[config.mk]
export PLATFORM = ihp-sg13g2
export DESIGN_NAME = wb_stage_reg
export DESIGN_NICKNAME = d
export VERILOG_FILES = /design/src/rtl/wb_stage_reg.sv
export SDC_FILE = /design/constraint.sdc
export NUM_CORES = 1
export LEC_CHECK = 0
export BUFFER_PORTS_ARGS = -buffer_cell sg13g2_buf_2
export CORE_MARGIN = 30
export CORE_UTILIZATION = 49
export DETAILED_ROUTE_END_ITERATION = 10
export HOLD_SLACK_MARGIN = 0.03
export PLACE_DENSITY = 0.82
export RECOVER_POWER = 50
export SYNTH_ARGS = -nofsm -noshare
export SYNTH_HDL_FRONTEND = slang
export SYNTH_SLANG_ARGS = --single-unit
[constraint.sdc]
create_clock -name clk -period 1.3 [get_ports clk]
set_clock_uncertainty 0.15 [all_clocks]
set_input_delay 0.13 -clock clk [delete_from_list [all_inputs] [get_ports clk]]
set_output_delay 0.13 -clock clk [all_outputs]
set_load 0.01 [all_outputs]
[src/rtl/wb_stage_reg.sv]
// MEM/WB pipeline register with write-back select, forwarding pair and late-load wait/timeout handling.
// Optional macro WB_RETIRE_CNT_EN adds a 64-bit retired-instruction counter output (retire_cnt).
module wb_stage_reg #(
    parameter int LOAD_TIMEOUT = 16,
    parameter int ZERO_REG     = 31
) (
    input  logic        clk,
    input  logic        reset_n,
    input  logic        valid_in,
    input  logic [63:0] ALUout_in,
    input  logic [63:0] MemData_in,
    input  logic        MemData_valid,
    input  logic [4:0]  Rd_in,
    input  logic        RegWrite_in,
    input  logic        MemToReg_in,
    input  logic        MemRead_in,
    output logic [63:0] RegDataIn,
    output logic [4:0]  Rd_write,
    output logic        RegWrite,
    output logic [4:0]  MemRegIn,
    output logic [63:0] MemValueIn,
    output logic        stall,
`ifdef WB_RETIRE_CNT_EN
    output logic [63:0] retire_cnt,
`endif
    output logic        err_timeout
);

    localparam int          CNT_W = (LOAD_TIMEOUT > 2) ? $clog2(LOAD_TIMEOUT) : 1;
    localparam logic [4:0]  ZR    = 5'(ZERO_REG);
    localparam logic [CNT_W-1:0] CNT_LAST = CNT_W'(LOAD_TIMEOUT - 2);

    typedef enum logic {RUN, WAIT_LOAD} state_t;

    state_t            state_q;
    logic [CNT_W-1:0]  cnt_q;
    logic [4:0]        rd_sv_q;
    logic              we_sv_q;
    logic [63:0]       data_q;
    logic [4:0]        rd_write_q;
    logic              regwrite_q;
    logic [4:0]        memreg_q;
    logic              err_q;
    logic              wr_en_d;
    logic              load_late;

    // MemRead_in carries no extra meaning here: MemToReg_in alone selects the load path.
    logic unused_memread;
    assign unused_memread = MemRead_in;

    assign wr_en_d   = RegWrite_in && (Rd_in != ZR);
    assign load_late = MemToReg_in && !MemData_valid;

`ifdef WB_RETIRE_CNT_EN
    logic [63:0] retire_q;
    assign retire_cnt = retire_q;
`endif

    always_ff @(posedge clk) begin
        if (!reset_n) begin
            state_q    <= RUN;
            cnt_q      <= '0;
            rd_sv_q    <= '0;
            we_sv_q    <= 1'b0;
            data_q     <= '0;
            rd_write_q <= '0;
            regwrite_q <= 1'b0;
            memreg_q   <= ZR;
            err_q      <= 1'b0;
`ifdef WB_RETIRE_CNT_EN
            retire_q   <= '0;
`endif
        end else begin
            case (state_q)
                RUN: begin
                    regwrite_q <= 1'b0;
                    memreg_q   <= ZR;
                    if (valid_in) begin
                        if (!load_late) begin
                            data_q     <= MemToReg_in ? MemData_in : ALUout_in;
                            rd_write_q <= Rd_in;
                            regwrite_q <= wr_en_d;
                            memreg_q   <= wr_en_d ? Rd_in : ZR;
`ifdef WB_RETIRE_CNT_EN
                            retire_q   <= retire_q + 64'd1;
`endif
                        end else begin
                            state_q <= WAIT_LOAD;
                            rd_sv_q <= Rd_in;
                            we_sv_q <= wr_en_d;
                            cnt_q   <= '0;
                        end
                    end
                end
                WAIT_LOAD: begin
                    // Data arriving on the timeout edge still wins.
                    if (MemData_valid) begin
                        state_q    <= RUN;
                        cnt_q      <= '0;
                        data_q     <= MemData_in;
                        rd_write_q <= rd_sv_q;
                        regwrite_q <= we_sv_q;
                        memreg_q   <= we_sv_q ? rd_sv_q : ZR;
`ifdef WB_RETIRE_CNT_EN
                        retire_q   <= retire_q + 64'd1;
`endif
                    end else if (cnt_q == CNT_LAST) begin
                        // Incremented count would reach LOAD_TIMEOUT-1: abandon the load.
                        state_q <= RUN;
                        cnt_q   <= '0;
                        err_q   <= 1'b1;
                    end else begin
                        cnt_q <= cnt_q + 1'b1;
                    end
                end
                default: state_q <= RUN;
            endcase
        end
    end

    assign stall       = (state_q == WAIT_LOAD);
    assign RegDataIn   = data_q;
    assign MemValueIn  = data_q;
    assign Rd_write    = rd_write_q;
    assign RegWrite    = regwrite_q;
    assign MemRegIn    = memreg_q;
    assign err_timeout = err_q;

endmodule

Word level (Yosys, flattened, before mapping)
Cells that the tools add are included.
{ "totals": {"ff_bits": 87, "out_inout_bits": 141, "elab_cells": 54} }
{ "classes": {"addsub": 1, "n_eq_ne": 6, "n_mux": 29, "n_bitwise": 2, "n_reduce_logical": 7} }
{ "op_table": {"columns": ["cell", "n"], "rows": [
  ["2-to-1 mux 64 bit", 4],
  ["case mux 64 bit (2 select lines)", 1],
  ["2-to-1 mux 5 bit", 8],
  ["case mux 5 bit (2 select lines)", 2],
  ["2-to-1 mux 4 bit", 4],
  ["AND reduction 3 bit", 3],
  ["inequality test 2 bit (second input constant)", 4],
  ["case mux 4 bit (2 select lines)", 1],
  ["2-to-1 mux 1 bit", 7],
  ["inequality test 5 bit (second input constant)", 1],
  ["adder 4 x 1 -> 4 bit (second input constant)", 1],
  ["== test 4 bit (second input constant)", 1],
  ["case mux 1 bit (2 select lines)", 2],
  ["logical AND 1 bit", 2],
  ["inverter 1 bit", 2],
  ["AND reduction 2 bit", 1],
  ["zero test 1 bit", 1]
]} }

Longest topological paths before layout
Gate-level depths: netlist (run 1).
{ "logic_depth": {"ltp_word": 6, "depth_mapped": 7} }

Least setup slack after synthesis (run 1)
OpenSTA, ideal clock, no wires.
{ "synth_timing": {"path_kind": "register -> register", "startpoint": "reg state_q, in the netlist stall", "endpoint": "reg data_q[0], in the netlist MemValueIn[0]", "setup_ps": 131, "t_arrival_ps": 828, "path_slack_ps": 192, "stages_incl_launch_ff": 8, "path_buffers": 3, "period_less_slack_ps": 1108, "path_cell_list": "dfrbpq_1 nor2_2 o21ai_1 buf_4 buf_16 buf_16 nor2b_2 nor3_2"} }
{ "synth_via": {"elab_chain_len": 3} }
{ "synth_lines": {"columns": ["item", "line", "rtl"], "rows": [
  ["start: declaration", "35", "state_t state_q;"],
  ["start signal: assignment", "61", "state_q <= RUN;"],
  ["start signal: assignment", "88", "state_q <= WAIT_LOAD;"],
  ["start signal: assignment", "98", "state_q <= RUN;"],
  ["inverter 1 bit", null, null],
  ["inequality test 2 bit (no source line)", null, null],
  ["AND reduction 3 bit (no source line)", null, null],
  ["end signal: assignment", "80", "data_q <= MemToReg_in ? MemData_in : ALUout_in;"],
  ["end signal: assignment", "100", "data_q <= MemData_in;"],
  ["end: declaration", "39", "logic [63:0] data_q;"]
]} }
Several ways; a longest one is shown, not always the timed one.
A chain may end at the register's enable or synchronous reset.

Final worst setup path (run 1)
{ "layout_timing": {"startpoint": "reg state_q, in the netlist stall", "endpoint": "reg data_q[41], in the netlist MemValueIn[41]"} }
Same word-level chain as after synthesis.

==> impl_metrics.csv, run 1 <==
group,metric,value,unit
run_status,status,"finished with violations",
run_status,violations,"fanout limit",
logic_synthesis,syn_area,9940,um^2
die,dieHeight,202,um
setup_path,timing.rr.end,"MemValueIn[41]",
pwr,power.density,534,nW/um^2
flow_run,cap_violations,0,
drt,drtIter0Drc,311,
cells_and_area,final_cell_mix,"buf_2 (186), buf_1 (143), dlygate4sd3_1 (133)",
sta,worst_pin_slew,0.236,ns
die,core,19900,um^2
sta,hold_viol_final,0,
logic_synthesis,synth-compound-area-share,0.0378,
pwr,ir_drop,0.0102,V
die,taps,0,
logic_synthesis,yosys.area.top_type_share,0.429,
drt,wl,32.6,mm
min_path,min_path_type,"primary input to flip-flop",
cts,clock_latency,0.29,ns
drt,drcViolationCount,0,
setup_path,worstPathArrival,1.25,ns
die,ios,281,
cts,cts_root_buffer,"buf_8",
global_routing,grt_max_degree,17,
cts,htree_levels,4,
setup_path,regToRegSetupSlack,0.07,ns
setup_path,end_kind,"flip-flop",
placement,dpl.hpwl,21.6,mm
cells_and_area,drive_gt1_frac,0.330,
setup_path,endpoint,"MemValueIn[41]",
sta,drv_slew,0,
cts,numCtsBuffers,17,
drt,first_pass_iters,4,
setup_path,worstPathRequired,1.32,ns
global_routing,grt_antenna_before_repair,0,
logic_synthesis,ys_ff_latch,87,
global_routing,first_global_vias,5710,
cells_and_area,final_area,15300,um^2
sta,finalCriticalPeriod,1.23,ns
sta,post-route-period-util,0.943,
setup_path,r2r_cells,7,
cells_and_area,fin_nets,1180,
min_path,holdPathStages,4,
global_routing,gr-total-overflow,0,
logic_synthesis,synthTopCellsByArea,"dfrbpq_1 (43%), mux2_1 (12%), nor3_2 (10%), nor2b_2 (7.8%), buf_1 (5.3%)",
cells_and_area,instances_no_fill,1047,
logic_synthesis,ys_warn_count,1,
sta,fin_setup_tns,0,ns
die,die_area,41000,um^2
cts,clkSlewWorstSetupHoldPaths,0.03,ns
logic_synthesis,synth_comb_area_leader,"simple AND/OR/NAND/NOR gates",
pwr,p_switching,1640,uW
pwr,p_int,6560,uW
setup_path,path_class,"flip-flop to flip-flop",
logic_synthesis,netlist_instances,558,
drt,ant_nets,0,
cts,ctsLongestPathBuffers,2,
drt,post_drt_wl_per_cell,31.1,um
global_routing,grt_pass1_wl,46.4,mm
pwr,clockPowerShare,0.332,
logic_synthesis,synth_largest_area_cell,"dfrbpq_1",
logic_synthesis,ys_seq_area_frac,0.429,
die,row_count,37,
logic_synthesis,ys.flop_type,"dfrbpq_1",
pwr,p_leak,0.436,uW
cells_and_area,antenna_cells,0,
pwr,pwr-share-comb,0.185,
cts,cts_tree,"built",
setup_path,rr_startpoint,"stall",
placement,numPortBuffers,279,
die,die_x,202,um
sta,drv_fanout,1,
pwr,swShare,0.200,
sta,fmax,816,MHz
setup_path,critPathLaunchType,"flip-flop",
die,initial_utilization,0.500,
logic_synthesis,avgSynthCellArea,17.8,um^2
sta,whs,0.0329,ns
placement,dp_cells,887,
logic_synthesis,ys_types,28,
drt,routed_via_density,5.16,
pwr,seqPwrFrac,0.482,
placement,place_area,12500,um^2
sta,setup_viol,0,
setup_path,startpoint,"stall",
sta,rsz0062_at_grt,"false",
cells_and_area,final_common_cell,"buf_2",
cts,cts_num_sinks,87,
cells_and_area,area_delta_synth_final,54.5,%
drt,vias,5402,
logic_synthesis,synth-xor-area-share,0,
setup_path,path_max_fanout,8,
placement,gp_congestion,0.626,
sta,slew_headroom,0.906,
logic_synthesis,synth_simple_gate_area_frac,0.286,
global_routing,grt_usage,0.102,
logic_synthesis,yosys-mux-area-fraction,0.117,
## registers in the layout, indices dropped and copies added (netlist names)
register     cells
MemRegIn         5
MemValueIn      64
Rd_write         5
RegWrite         1
cnt_q            4
err_timeout      1
rd_sv_q          5
stall            1
we_sv_q          1
## power by group through the flow
stage	Combinational, uW	Clock, uW	Sequential [uW]
after floorplan	815	0	3990
after global placement	1240	0	3970
after detailed placement	1260	0	3980
after CTS	1520	2760	3950
after global routing	1630	2860	3970
final	1520	2730	3960
## routing by layer
metal / track usage / up-vias / wire length [um]
Metal1: - / 2734 / -
Metal2: 0.258 / 2554 / 17600
Metal3: 0.161 / 114 / 14300
Metal4: 0.000741 / 0 / 620
Metal5: 0 / - / 0
## area by class of cell
type	count	area (um^2)
repair buffers	479	5230
fillers	802	4520
multi-input cells	360	4380
flip-flops and latches	87	4260
clock buffers	17	749
tie cells	87	631
clock inverters	9	49.0
inverters	8	45.4
## stage by stage
| step | worst slack (ns) | power, uW | utilization |
|---|---|---|---|
| final | 0.0740 | 8200 | 0.772 |
| after global routing | 0.00110 | 8460 | 0.772 |
| after CTS | 0.000336 | 8220 | 0.780 |
| after detailed placement | 0.0111 | 5240 | 0.630 |
| after global placement | 0.0346 | 5210 | 0.630 |
| after floorplan | 0.192 | 4800 | - |
## cell families (layout without fill, tap and decap cells)
family,Yosys count,count (layout)
and+or+nand+nor,256,256
buffers and inverters,110,513
DFF,87,87
muxes,64,64
AOI/OAI and AO/OA,40,40
other,1,87
## synth_stat cells, types with 4 or more instances
cell type and n:
nand2b_1 7, nor3_1 9, a22oi_1 7, nor2_1 73, buf_1 73, nor3_2 61, o21ai_1 16, mux2_1 64
buf_2 4, a21oi_1 17, buf_16 7, nand2_1 20, nor2b_1 12, inv_1 7, dfrbpq_1 87, nor2b_2 61
buf_8 11, buf_4 7
## critical path, stage by stage, from the launching register on
cell and delay, ns:
dfrbpq_2 0.20, nor2_2 0.05, o21ai_1 0.17, buf_4 0.17, buf_2 0.12, buf_1 0.12
nor2_1 0.07, nor3_2 0.07
## worst min path at each step
| stage | startpoint | endpoint | slack (ns) |
|---|---|---|---|
| 6_report | ALUout_in[39] | MemValueIn[39] | 0.03 |
| 5_1_grt | ALUout_in[39] | MemValueIn[39] | 0.05 |
| 4_1_cts | ALUout_in[39] | MemValueIn[39] | 0.04 |
| 3_5_place_dp | we_sv_q | we_sv_q | 0.14 |
| 3_3_place_gp | we_sv_q | we_sv_q | 0.14 |
| 2_1_floorplan | reset_n | RegWrite | 0.07 |
## timing repair
item | CTS | global route
endpoints found under the hold margin | 82 | 0
hold buffers | 134 | 0
setup buffers | 0 | 1
endpoints found under the setup margin | 2 | 55
gates resized for setup | 2 | 13
pin swaps | 0 | 2
Note: power is estimated with default switching activity, not from simulation.
==> inputs of run 2 (changes only) <==
--- a/config.mk
+++ b/config.mk
@@ -6,6 +6,7 @@
 export NUM_CORES = 1
 export LEC_CHECK = 0
 export BUFFER_PORTS_ARGS = -buffer_cell sg13g2_buf_2
+export CAP_MARGIN = 20
 export CORE_MARGIN = 30
 export CORE_UTILIZATION = 49
 export DETAILED_ROUTE_END_ITERATION = 10
==> constraint.sdc (replaced) <==
create_clock -name clk -period 1.2 [get_ports clk]
set_clock_uncertainty 0.15 [all_clocks]
set_input_delay 0.12 -clock clk [delete_from_list [all_inputs] [get_ports clk]]
set_output_delay 0.12 -clock clk [all_outputs]
set_load 0.01 [all_outputs]
==> impl_metrics.csv, run 2 (synthesis gave the netlist of run 1 again) <==
group,metric,value,unit
run_status,status,"finished with violations",
run_status,violations,"fanout limit, setup timing",
global_routing,gr-total-overflow,0,
sta,finalCriticalPeriod,1.24,ns
sta,fin_setup_tns,-0.140,ns
pwr,pwr-share-comb,0.207,
cts,clkSlewWorstSetupHoldPaths,0.03,ns
cells_and_area,seq_area,4260,um^2
die,core,19900,um^2
sta,post-route-period-util,1.03,
global_routing,grt_pass1_wl,46.8,mm
global_routing,grt_antenna_before_repair,0,
setup_path,critPathLaunchType,"flip-flop",
drt,detailroute.wirelength.metal4,1.08,mm
drt,drtIter0Drc,330,
sta,setup_ws,-0.0397,ns
drt,vias,5601,
placement,dpl.hpwl,21.8,mm
cts,cts_num_sinks,87,
pwr,p_int,7270,uW
placement,numPortBuffers,279,
setup_path,path_class,"flip-flop to flip-flop",
setup_path,worstPathRequired,1.20,ns
die,ios,281,
pwr,p_leak,0.416,uW
cells_and_area,antenna_cells,0,
sta,drv_fanout,1,
die,dieHeight,202,um
pwr,seqPwrFrac,0.469,
global_routing,grt_usage,0.104,
setup_path,end_kind,"flip-flop",
cells_and_area,area_delta_synth_final,63.1,%
drt,ant_nets,0,
pwr,swShare,0.207,
drt,post_drt_wl_per_cell,33.4,um
sta,drv_slew,0,
cts,htree_levels,4,
min_path,min_path_type,"primary input to flip-flop",
setup_path,worstPathArrival,1.24,ns
die,initial_utilization,0.500,
drt,drcViolationCount,0,
cells_and_area,final_common_cell,"buf_2",
setup_path,path_max_fanout,8,
die,die_x,202,um
sta,fmax,807,MHz
cells_and_area,largest_reg_flops,64,
drt,metal2Wirelength,18.9,mm
drt,routed_via_density,5.30,
cells_and_area,fin_nets,1190,
cts,numCtsBuffers,17,
drt,metal3_length,15.3,mm
cells_and_area,final_cell_mix,"buf_2 (210), dlygate4sd3_1 (136), buf_1 (110)",
setup_path,regToRegSetupSlack,-0.04,ns
cells_and_area,final_area,16200,um^2
cts,ctsLongestPathBuffers,2,
global_routing,first_global_vias,5725,
pwr,power.density,566,nW/um^2
pwr,p_switching,1900,uW
global_routing,grt_max_degree,17,
flow_run,cap_violations,0,
drt,highest_layer,"Metal4",
cells_and_area,nFillCells,698,
die,row_count,37,
pwr,clockPowerShare,0.324,
sta,whs,0.0462,ns
drt,wl,35.3,mm
drt,first_pass_iters,4,
cells_and_area,multiInputGateArea,4500,um^2
sta,rsz0062_at_grt,"true",
cells_and_area,drive_gt1_frac,0.393,
sta,hold_viol_final,0,
sta,worst_pin_slew,0.202,ns
die,die_area,41000,um^2
die,taps,0,
cells_and_area,final_util,0.816,
cts,clock_latency,0.29,ns
placement,place_area,12700,um^2
sta,setup_viol,9,
cts,cts_root_buffer,"buf_8",
placement,gp_congestion,0.629,
pwr,ir_drop,0.0426,V
cts,cts_tree,"built",
sta,slew_headroom,0.919,
[run 2: cell count changes in the layout (fill, tap and decap cells not counted), sizes merged]
cell,previous run,this run
buf,362,370
dlygate4sd3,133,136
dlygate4sd2,1,0
[run 2: layer usage]
metal / vias to the layer above / track usage
Metal1: 2759 / -
Metal2: 2700 / 0.264
Metal3: 142 / 0.160
Metal4: 0 / 0.00127
Metal5: - / 0
[run 2: cell type report]
class                   instances  share of cell area
multi-input cells             360               0.278
tie cells                      87              0.0390
clock buffers                  17              0.0462
flip-flops and latches         87               0.263
inverters                       8             0.00280
clock inverters                 9             0.00302
repair buffers                489               0.368
[run 2: worst paths after layout]
kind	startpoint	to	cells past startpoint
setup / recovery	stall	MemValueIn[40]	8
hold / removal	MemData_valid	stall	4
setup reg to reg	stall	MemValueIn[40]	8
hold reg to reg	we_sv_q	we_sv_q	2
[run 2: critical path, cell delays in order, from the launching register on]
cell	delay, ns
dfrbpq_2	0.20
nor2_2	0.05
o21ai_1	0.12
buf_4	0.17
buf_8	0.10
buf_16	0.08
buf_2	0.07
nor2_2	0.04
nor3_2	0.12
[run 2: power by group through the flow]
stage | clock network (uW) | logic (uW) | registers, uW
after floorplan | 0 | 883 | 4320
after global placement | 0 | 1380 | 4310
after detailed placement | 0 | 1400 | 4310
after CTS | 2990 | 1710 | 4280
after global routing | 3120 | 2010 | 4310
final | 2980 | 1900 | 4300
[run 2: repair_timing]
| action | CTS | global route |
|---|---|---|
| endpoints found under the hold margin | 77 | 0 |
| pin swaps | 3 | 28 |
| gates resized for setup | 15 | 72 |
| endpoints found under the setup margin | 20 | 62 |
| setup buffers | 3 | 7 |
| gates cloned | 0 | 0 |
| hold buffers | 136 | 0 |
[run 2: per-stage QoR]
| step | setup WS (ns) | instances | power (uW) |
|---|---|---|---|
| after floorplan | 0.0918 | 644 | 5200 |
| after global placement | 0.00950 | 886 | 5680 |
| after detailed placement | -0.140 | 887 | 5720 |
| after CTS | 0.00658 | 1052 | 8990 |
| after global routing | -0.113 | 1057 | 9440 |
| final | -0.0397 | 1057 | 9170 |
==> inputs of run 3 (changes only) <==
--- a/config.mk
+++ b/config.mk
@@ -5,6 +5,7 @@
 export SDC_FILE = /design/constraint.sdc
 export NUM_CORES = 1
 export LEC_CHECK = 0
+export ABC_AREA = 1
 export BUFFER_PORTS_ARGS = -buffer_cell sg13g2_buf_2
 export CAP_MARGIN = 20
 export CORE_MARGIN = 30
@@ -13,6 +14,7 @@
 export HOLD_SLACK_MARGIN = 0.03
 export PLACE_DENSITY = 0.82
 export RECOVER_POWER = 50
+export REMOVE_ABC_BUFFERS = 1
 export SYNTH_ARGS = -nofsm -noshare
 export SYNTH_HDL_FRONTEND = slang
 export SYNTH_SLANG_ARGS = --single-unit
==> impl_metrics.csv, run 3 <==
group,metric,value,unit
run_status,status,"finished with violations",
run_status,violations,"fanout limit, setup timing",
logic_synthesis,syn_area,9840,um^2
logic_synthesis,ys_seq_area_frac,0.433,
die,row_count,37,
die,die_area,40700,um^2
setup_path,critPathLaunchType,"flip-flop",
placement,pre_cts_slack,-0.0542,ns
sta,fmax,781,MHz
sta,whs,0.0768,ns
placement,dpl.hpwl,23.3,mm
pwr,p_leak,0.402,uW
global_routing,grt_max_degree,17,
cts,numCtsBuffers,17,
setup_path,worstPathRequired,1.22,ns
global_routing,grt_pass1_wl,53.0,mm
sta,rsz0062_at_grt,"true",
logic_synthesis,avgSynthCellArea,15.4,um^2
drt,drcViolationCount,0,
cells_and_area,final_cell_mix,"buf_2 (206), dlygate4sd3_1 (138), nor2_2 (120)",
cts,ctsLongestPathBuffers,2,
setup_path,regToRegSetupSlack,-0.08,ns
global_routing,gr-total-overflow,0,
sta,fin_setup_tns,-0.544,ns
cts,htree_levels,4,
drt,routed_via_density,5.84,
die,initial_utilization,0.498,
logic_synthesis,netlist_instances,639,
cells_and_area,final_common_cell,"buf_2",
cells_and_area,largest_reg_flops,64,
pwr,p_int,7110,uW
setup_path,rr_startpoint,"stall",
drt,vias,6749,
cts,cts_tree,"built",
placement,gp_congestion,0.658,
global_routing,grt_antenna_before_repair,0,
sta,hold_viol_final,0,
logic_synthesis,ys_warn_count,1,
sta,post-route-period-util,1.07,
drt,first_pass_iters,5,
drt,wl,41.6,mm
die,taps,0,
pwr,pwr-share-comb,0.206,
sta,setup_ws,-0.0803,ns
setup_path,timing.rr.end,"MemValueIn[5]",
min_path,min_path_type,"primary input to flip-flop",
sta,slew_headroom,0.887,
logic_synthesis,yosys.area.top_type_share,0.433,
pwr,power.density,552,nW/um^2
sta,drv_fanout,1,
pwr,ir_drop,0.00944,V
cells_and_area,nFillCells,637,
setup_path,end_kind,"flip-flop",
cts,clock_latency,0.29,ns
sta,setup_viol,15,
cells_and_area,multiInputGateArea,4470,um^2
logic_synthesis,ys_types,25,
global_routing,first_global_vias,6251,
logic_synthesis,synth_most_common_cell,"nor2_2",
sta,worst_pin_slew,0.283,ns
global_routing,grt_usage,0.118,
drt,metal2Wirelength,20.3,mm
logic_synthesis,ys_ff_latch,87,
sta,finalCriticalPeriod,1.28,ns
pwr,seqPwrFrac,0.463,
die,dieHeight,202,um
min_path,holdPathStages,5,
logic_synthesis,ys.flop_type,"dfrbpq_1",
min_path,hold_start,"valid_in",
cts,cts_num_sinks,87,
setup_path,r2r_cells,9,
drt,metal3_length,16.9,mm
logic_synthesis,synthTopCellsByArea,"dfrbpq_1 (43%), nor2_2 (11%), a21oi_1 (9.0%), a21oi_2 (7.7%), nor2b_1 (6.2%)",
cells_and_area,area_delta_synth_final,68.7,%
drt,drtIter0Drc,702,
logic_synthesis,netlist_top_cells_count,"nor2_2 (103), a21oi_1 (98), dfrbpq_1 (87), buf_1 (80), nor2b_1 (67)",
cts,clkSlewWorstSetupHoldPaths,0.03,ns
pwr,clockPowerShare,0.331,
setup_path,path_max_fanout,8,
pwr,p_switching,2050,uW
setup_path,worstPathArrival,1.30,ns
min_path,hold_path_end,"we_sv_q",
cells_and_area,drive_gt1_frac,0.429,
drt,detailroute.wirelength.metal4,4.38,mm
die,core,19700,um^2
cells_and_area,seq_area,4260,um^2
sta,drv_slew,0,
cts,cts_root_buffer,"buf_8",
die,die_x,202,um
setup_path,path_class,"flip-flop to flip-flop",
cells_and_area,antenna_cells,0,
die,ios,281,
logic_synthesis,synth_largest_area_cell,"dfrbpq_1",
drt,post_drt_wl_per_cell,36.0,um
pwr,swShare,0.224,
placement,numPortBuffers,279,
drt,ant_nets,0,
flow_run,cap_violations,0,
cells_and_area,fin_nets,1288,
==> run 3: changes by cell type after synthesis, moves of 27 or more <==
| cell | before | now |
|---|---|---|
| a21oi_1 | 17 | 98 |
| a21oi_2 | 0 | 52 |
| nor2_2 | 2 | 103 |
| nor3_2 | 61 | 0 |
| nor2_1 | 73 | 46 |
| nor2b_2 | 61 | 1 |
| mux2_1 | 64 | 0 |
| nor2b_1 | 12 | 67 |
==> run 3: layout make-up <==
type                            count  share of cell area
Inverter                           21             0.00765
Sequential cell                    87               0.257
Multi-Input combinational cell    422               0.269
Clock buffer                       17              0.0452
Clock inverter                      9             0.00295
Tie cell                           87              0.0380
Timing Repair Buffer              512               0.380
==> run 3: per-stage QoR <==
stage,std cells,area (um^2),util,power (uW)
3_5_place_dp,984,13100,0.663,5590
2_1_floorplan,617,9220,-,4870
5_1_grt,1155,16600,0.841,9390
6_report,1155,16600,0.841,9160
3_3_place_gp,984,13100,0.663,5550
4_1_cts,1150,16200,0.818,8840
==> run 3: worst max-delay path by stage <==
| stage | endpoint | from | cells past startpoint | slack (ns) |
|---|---|---|---|---|
| 2_1_floorplan | MemValueIn[18] | stall | 7 | -2.16 |
| 3_3_place_gp | MemValueIn[17] | stall | 9 | -0.02 |
| 3_5_place_dp | MemValueIn[53] | stall | 10 | -0.05 |
| 4_1_cts | MemValueIn[30] | stall | 10 | 0.003 |
| 5_1_grt | MemValueIn[5] | stall | 9 | -0.15 |
| 6_report | MemValueIn[5] | stall | 9 | -0.08 |
==> run 3: critical path, cell delays in order (launching register included) <==
cell and delay (ns):
dfrbpq_2 0.23, nor2_2 0.07, buf_8 0.11, buf_8 0.10
buf_8 0.09, nor2b_1 0.14, a21oi_2 0.08, nor2_2 0.09
a21oi_2 0.05, nor2_2 0.05
==> run 3: cell families (layout without fill, tap and decap cells) <==
group                  count (synthesis)  count (layout)  synth area share
AO/OA/AOI/OAI                        169             169             0.185
XOR/XNOR                               2               2           0.00295
buffers and inverters                129             559             0.139
flip-flops                            87              87             0.433
other                                  1              87          0.000738
AND/OR/NAND/NOR                      251             251             0.239
==> run 3: per-layer routing <==
metal   vias up  part of all wire  global-route usage
Metal1     3008                 -                   -
Metal2     3278              0.49               0.304
Metal3      448              0.41               0.171
Metal4       15              0.11              0.0132
Metal5        -            0.0027                   0
==> run 3: power by group through the flow <==
stage                     sequential [uW]  combinational [uW]  clock [uW]
after floorplan                      4300                 570           0
after global placement               4250                1300           0
after detailed placement             4260                1330           0
after CTS                            4220                1630        2990
after global routing                 4250                1990        3160
final                                4240                1890        3030
==> run 3: what timing repair did <==
action | in CTS | in global routing
endpoints found under the setup margin | 62 | 62
pin swaps | 0 | 6
setup buffers | 2 | 5
hold endpoints to repair | 85 | 0
gates resized for setup | 1 | 98
hold buffers | 138 | 0
